## src/rtl/logic_unit_arbiter_pkg.sv

```systemverilog
// Shared types and constants for the two-requester logic-unit arbiter.
package logic_unit_arbiter_pkg;

  localparam int unsigned DATA_W = 32;
  localparam int unsigned OP_W   = 2;
  localparam int unsigned CNT_W  = 4;

  localparam logic [OP_W-1:0] OP_ZERO = 2'b00;
  localparam logic [OP_W-1:0] OP_AND  = 2'b01;
  localparam logic [OP_W-1:0] OP_OR   = 2'b10;
  localparam logic [OP_W-1:0] OP_XOR  = 2'b11;

  typedef enum logic [1:0] {
    IDLE = 2'd0,
    WAIT = 2'd1,
    RESP = 2'd2
  } state_e;

  typedef struct packed {
    logic [OP_W-1:0]   op;
    logic [DATA_W-1:0] a;
    logic [DATA_W-1:0] b;
  } lu_req_t;

endpackage

```

## src/rtl/logic_unit_arbiter_rr_arb2.sv

```systemverilog
// Two-way round-robin grant; the pointer moves past the winner on accept.
module rr_arb2 (
  input  logic       clk,
  input  logic       rst_n,
  input  logic [1:0] valid,
  input  logic       en,
  input  logic       accept,
  output logic [1:0] grant
);

  // ptr_q high means requester 1 has priority on a tie.
  logic ptr_q;

  always_comb begin
    grant = 2'b00;
    if (en) begin
      case (valid)
        2'b01:   grant = 2'b01;
        2'b10:   grant = 2'b10;
        2'b11:   grant = ptr_q ? 2'b10 : 2'b01;
        default: grant = 2'b00;
      endcase
    end
  end

  always_ff @(posedge clk or negedge rst_n) begin
    if (!rst_n) begin
      ptr_q <= 1'b0;
    end else if (accept) begin
      ptr_q <= grant[0];
    end
  end

endmodule

```

## src/rtl/logic_unit_arbiter.sv

```systemverilog
// Shares one combinational logic unit between two requesters, one op in flight.
module logic_unit_arbiter
  import logic_unit_arbiter_pkg::*;
#(
  parameter int unsigned SETTLE_CYC = 2
) (
  input  logic              clk,
  input  logic              rst_n,
  input  logic              req0_valid,
  output logic              req0_ready,
  input  logic [OP_W-1:0]   req0_op,
  input  logic [DATA_W-1:0] req0_a,
  input  logic [DATA_W-1:0] req0_b,
  input  logic              req1_valid,
  output logic              req1_ready,
  input  logic [OP_W-1:0]   req1_op,
  input  logic [DATA_W-1:0] req1_a,
  input  logic [DATA_W-1:0] req1_b,
  output logic              lu_f1,
  output logic              lu_f0,
  output logic [DATA_W-1:0] lu_a,
  output logic [DATA_W-1:0] lu_b,
  input  logic [DATA_W-1:0] lu_out,
  output logic              resp_valid,
  input  logic              resp_ready,
  output logic [DATA_W-1:0] resp_data,
  output logic              resp_id,
  output logic              busy
);

  state_e           state_q;
  logic [CNT_W-1:0] cnt_q;
  logic [1:0]       grant;
  logic             arb_en;
  logic             accept;
  lu_req_t          req0_pl;
  lu_req_t          req1_pl;
  lu_req_t          sel_pl;

  // Ready is masked during reset so nothing looks accepted while rst_n is low.
  assign arb_en = (state_q == IDLE) && rst_n;

  rr_arb2 u_arb (
    .clk    (clk),
    .rst_n  (rst_n),
    .valid  ({req1_valid, req0_valid}),
    .en     (arb_en),
    .accept (accept),
    .grant  (grant)
  );

  assign req0_ready = grant[0];
  assign req1_ready = grant[1];
  assign accept     = (req0_valid & req0_ready) | (req1_valid & req1_ready);

  assign req0_pl = '{op: req0_op, a: req0_a, b: req0_b};
  assign req1_pl = '{op: req1_op, a: req1_a, b: req1_b};
  assign sel_pl  = grant[1] ? req1_pl : req0_pl;

  // Operation FSM; lu_* only change on accept so the unit sees stable operands.
  always_ff @(posedge clk or negedge rst_n) begin
    if (!rst_n) begin
      state_q    <= IDLE;
      cnt_q      <= '0;
      lu_f1      <= 1'b0;
      lu_f0      <= 1'b0;
      lu_a       <= '0;
      lu_b       <= '0;
      resp_valid <= 1'b0;
      resp_data  <= '0;
      resp_id    <= 1'b0;
      busy       <= 1'b0;
    end else begin
      case (state_q)
        IDLE: begin
          if (accept) begin
            lu_f1   <= sel_pl.op[1];
            lu_f0   <= sel_pl.op[0];
            lu_a    <= sel_pl.a;
            lu_b    <= sel_pl.b;
            cnt_q   <= CNT_W'(SETTLE_CYC);
            resp_id <= grant[1];
            busy    <= 1'b1;
            state_q <= WAIT;
          end
        end
        WAIT: begin
          cnt_q <= cnt_q - CNT_W'(1);
          if (cnt_q == CNT_W'(1)) begin
            resp_data  <= lu_out;
            resp_valid <= 1'b1;
            state_q    <= RESP;
          end
        end
        RESP: begin
          if (resp_ready) begin
            resp_valid <= 1'b0;
            busy       <= 1'b0;
            state_q    <= IDLE;
          end
        end
        default: begin
          resp_valid <= 1'b0;
          busy       <= 1'b0;
          state_q    <= IDLE;
        end
      endcase
    end
  end

endmodule

```

## config.mk

```make
export PLATFORM = ihp-sg13g2
export DESIGN_NAME = logic_unit_arbiter
export DESIGN_NICKNAME = d
export VERILOG_FILES = /design/src/rtl/logic_unit_arbiter_pkg.sv /design/src/rtl/logic_unit_arbiter_rr_arb2.sv /design/src/rtl/logic_unit_arbiter.sv
export SDC_FILE = /design/constraint.sdc
export NUM_CORES = 1
export LEC_CHECK = 0
export BUFFER_PORTS_ARGS = -buffer_cell sg13g2_buf_4
export CORE_ASPECT_RATIO = 0.9
export CORE_MARGIN = 18
export CORE_UTILIZATION = 43
export CTS_CLUSTER_DIAMETER = 40
export DETAILED_ROUTE_END_ITERATION = 8
export PLACE_DENSITY = 0.78
export SLEW_MARGIN = 15
export SYNTH_ARGS = -nofsm -noshare
export SYNTH_HDL_FRONTEND = slang
export SYNTH_SLANG_ARGS = --single-unit
```

## constraint.sdc

```tcl
create_clock -name clk -period 1.05 [get_ports clk]
set_input_delay 0.2625 -clock clk [delete_from_list [all_inputs] [get_ports clk]]
set_output_delay 0.2625 -clock clk [all_outputs]
set_load 0.01 [all_outputs]
```

==> impl_metrics.env <==
export IMPL_rr_worst_depth=6
export IMPL_final_cells=847
export IMPL_crit_family="simple AND/OR/NAND/NOR gates"
export IMPL_seq_area_frac_synth=0.5678
export IMPL_violations="max-fanout violations, negative setup slack"
export IMPL_cts_buffer_depth=2
export IMPL_die_area_mm2=0.03359
export IMPL_numCtsBuffers=17
export IMPL_fp_coreArea_mm2=0.02103
export IMPL_grt_antenna_before_repair=0
export IMPL_path_cells="nand2b_2, buf_1, nand2b_2, nor2_2, buf_8"
export IMPL_reg2reg_from="cnt_q[0]"
export IMPL_synth_cells=494
export IMPL_hold_depth=2
export IMPL_routed_wl_um=26720
export IMPL_htreeDepth=4
export IMPL_yosys_warnings=1
export IMPL_vias=4944
export IMPL_ioPinCount=272
export IMPL_synth_nets=663
export IMPL_p_clk_frac=0.189
export IMPL_final_max_slew_violation_count=0
export IMPL_dr_wl_metal3_um=11210
export IMPL_min_path_type="input pin to flip-flop"
export IMPL_drv_cap=0
export IMPL_critPathKind="flip-flop to output port"
export IMPL_critPathMaxFanout=2
export IMPL_rows=36
export IMPL_tap_cells=0
export IMPL_drc=0
export IMPL_p_leak_nw=541.6
export IMPL_grt_pass1_wl_um=39260
export IMPL_setup_slack_ns=-0.1712
export IMPL_required_ns=0.79
export IMPL_rsz0062_at_grt="true"
export IMPL_cts_root_buf="buf_8"
export IMPL_highest_layer="Metal5"
export IMPL_antenna_cells=0
export IMPL_wl_metal2_um=14880
export IMPL_finalNetCount=1014
export IMPL_syn_cell_area_mm2=0.009321
export IMPL_cp_slowest_cell="dfrbpq_2"
export IMPL_gp_congestion=0.6097
export IMPL_cp_end_kind="output port"
export IMPL_crit_top_cell="nand2b_2"
export IMPL_dp_slack_ns=-0.1666
export IMPL_status="complete, but fails checks"
export IMPL_cts_sinks=108
export IMPL_comb_power_share=0.331
export IMPL_powerDensity_mw_per_mm2=1252
export IMPL_fmax_ghz=0.8189
export IMPL_min_to="resp_data[19]"
export IMPL_die_w_um=191.2
export IMPL_p_seq_frac=0.480
export IMPL_fin_area_mm2=0.01470
export IMPL_ir_worst_vdd_uv=17010
export IMPL_grt_pass1_vias=5128
export IMPL_cts_tree="built"
export IMPL_first_pass_iters=4
export IMPL_synth_compound_area_frac=0.1545
export IMPL_fin_crit_ns=1.221
export IMPL_r2r_end="resp_data[29]"
export IMPL_ys_ff_latch=108
export IMPL_finalPower_mw=18.40
export IMPL_synthSimpleGateAreaFrac=0.1141
export IMPL_drv_fanout=1
export IMPL_drtIter0Drc=299
export IMPL_p_sw_mw=4.512
export IMPL_relSlewSlack=0.9070
export IMPL_critPathMaxStageDelay_ns=0.19
export IMPL_fin_tns_setup_ns=-0.2754
export IMPL_dpl_instance_area_mm2=0.01379
export IMPL_dp_hpwl_um=22380
export IMPL_synthToLayoutAreaGrowth_pct=57.76
export IMPL_final_antenna_net_count=0
export IMPL_grt_start_max_net_pins=17
export IMPL_path_clk_slew_ns=0.03
export IMPL_setup_viol=2
export IMPL_final_hold_violation_count=0
export IMPL_layout_drive_gt1_share=0.4179
export IMPL_crit_buf_inv=2
export IMPL_synth_comb_area_leader="compound AO/OA/AOI/OAI gates"
export IMPL_avgSynthCellArea_um2=18.87
export IMPL_wl_metal4_um=616
export IMPL_switching_share=0.2452
export IMPL_power_internal_mw=13.89
export IMPL_synth_cell_types=24
export IMPL_synthMuxAreaShare=0.06231
export IMPL_grtUsageTotal=0.1042
export IMPL_grt_ovfl_total=0
export IMPL_place_inst=819
export IMPL_start_kind="flip-flop"
export IMPL_utilization=0.6991
export IMPL_wire_per_inst_um=31.55
export IMPL_route_detailed_vias_per_inst=5.837
export IMPL_min_from="lu_out[19]"
export IMPL_clk_latency_ns=0.30
export IMPL_synth_xor_area_frac=0.001558
export IMPL_dieHeight_um=175.7
export IMPL_initial_core_util=0.4432
export IMPL_num_fill_cells=962
export IMPL_arrival_ns=0.96
export IMPL_finalHoldWorstSlack_ns=0.1548
export IMPL_finalCritPeriodShare=1.163
export IMPL_io_buffer_count=271
export IMPL_ff2ff_setup_slack_ns=0.05
export IMPL_hold_buffers=0
export IMPL_finClkSkew_ns=0.007786
export IMPL_worstMarginPinSlew_ns=0.2332
[final cells by class]
class,count,area (um2),area share
Sequential cell,108,5296,0.3602
Multi-Input combinational cell,268,3130,0.2129
Timing Repair Buffer,378,5113,0.3477
Inverter,72,393.7,0.02678
Clock buffer,17,749.3,0.05096
Clock inverter,4,21.77,0.001481
[timing repair]
item                                    4_1_cts  5_1_grt
resized for setup                             3       17
endpoints found under the setup margin        6       61
setup buffers                                 3        4
pin swaps                                     4        4
[metal layers]
| metal | vias to the layer above | GRT usage |
|---|---|---|
| Metal1 | 2516 | - |
| Metal2 | 2325 | 0.2752 |
| Metal3 | 101 | 0.1532 |
| Metal4 | 2 | 0.002119 |
| Metal5 | - | 0 |
[power by group through the flow]
stage	clock (mW)	combinational [mW]	sequential (mW)
final	3.48	6.09	8.83
after global routing	3.67	6.57	8.98
after global placement	0	5.87	8.78
after detailed placement	0	6.03	8.85
after CTS	3.53	6.08	8.82
after floorplan	0	2.18	9.01
[worst register-to-register path, stage delays in order, from the launching register on]
cell,delay [ns]
dfrbpq_2,0.21
inv_2,0.06
nor4_2,0.17
nand2b_1,0.10
buf_4,0.11
buf_4,0.11
mux2_1,0.14
[worst max-delay path by stage]
stage / from / endpoint / cells past startpoint
floorplan: req0_valid / req0_ready / 4
global placement: req1_valid / lu_b[20] / 7
detailed placement: rst_n / resp_data[28] / 5
CTS: state_q[1] / req1_ready / 5
global route: state_q[1] / req1_ready / 5
finish: state_q[1] / req1_ready / 5
[cells in the final DEF (no fill, tap or decap), drive strengths merged]
cell    instances
xor2            1
buf           395
o21ai          73
nand3           1
and2            1
and3            1
nor2            6
mux2           32
a22oi          68
nand2b          4
a21oi           3
nand3b         67
dfrbpq        108
nand2           7
a21o            1
inv            76
or4             1
nor4            2
[cells by family after synthesis]
| group | after synthesis |
|---|---|
| AND/OR/NAND/NOR | 90 |
| XOR/XNOR | 1 |
| buffers and inverters | 118 |
| multiplexers | 32 |
| flip-flops | 108 |
| AO/OA/AOI/OAI | 145 |
[registers in the layout, indices dropped and copies added (netlist names), 2 cells and up]
register,count
cnt_q,4
lu_a,32
resp_data,32
state_q,2
lu_b,32
[cell usage after synthesis]
master | count | area, um2
a21o_1 | 1 | 12.70
dfrbpq_1 | 108 | 5291
mux2_1 | 32 | 580.6
a21oi_1 | 3 | 27.22
nand3b_1 | 67 | 851.0
o21ai_1 | 73 | 662.3
nand3_1 | 1 | 9.072
and2_1 | 1 | 9.072
inv_1 | 71 | 386.5
nor4_1 | 1 | 10.89
buf_8 | 5 | 117.9
nand2_1 | 7 | 50.80
buf_1 | 14 | 101.6
xor2_1 | 1 | 14.52
nor2_2 | 1 | 10.89
buf_4 | 13 | 188.7
inv_2 | 1 | 7.258
nand2b_1 | 4 | 36.29
a22oi_1 | 68 | 737.7
nor2_1 | 5 | 36.29
nor4_2 | 1 | 21.77
buf_2 | 14 | 127.0
or4_1 | 1 | 14.52
and3_1 | 1 | 12.70
(Power assumes the default switching activity.)
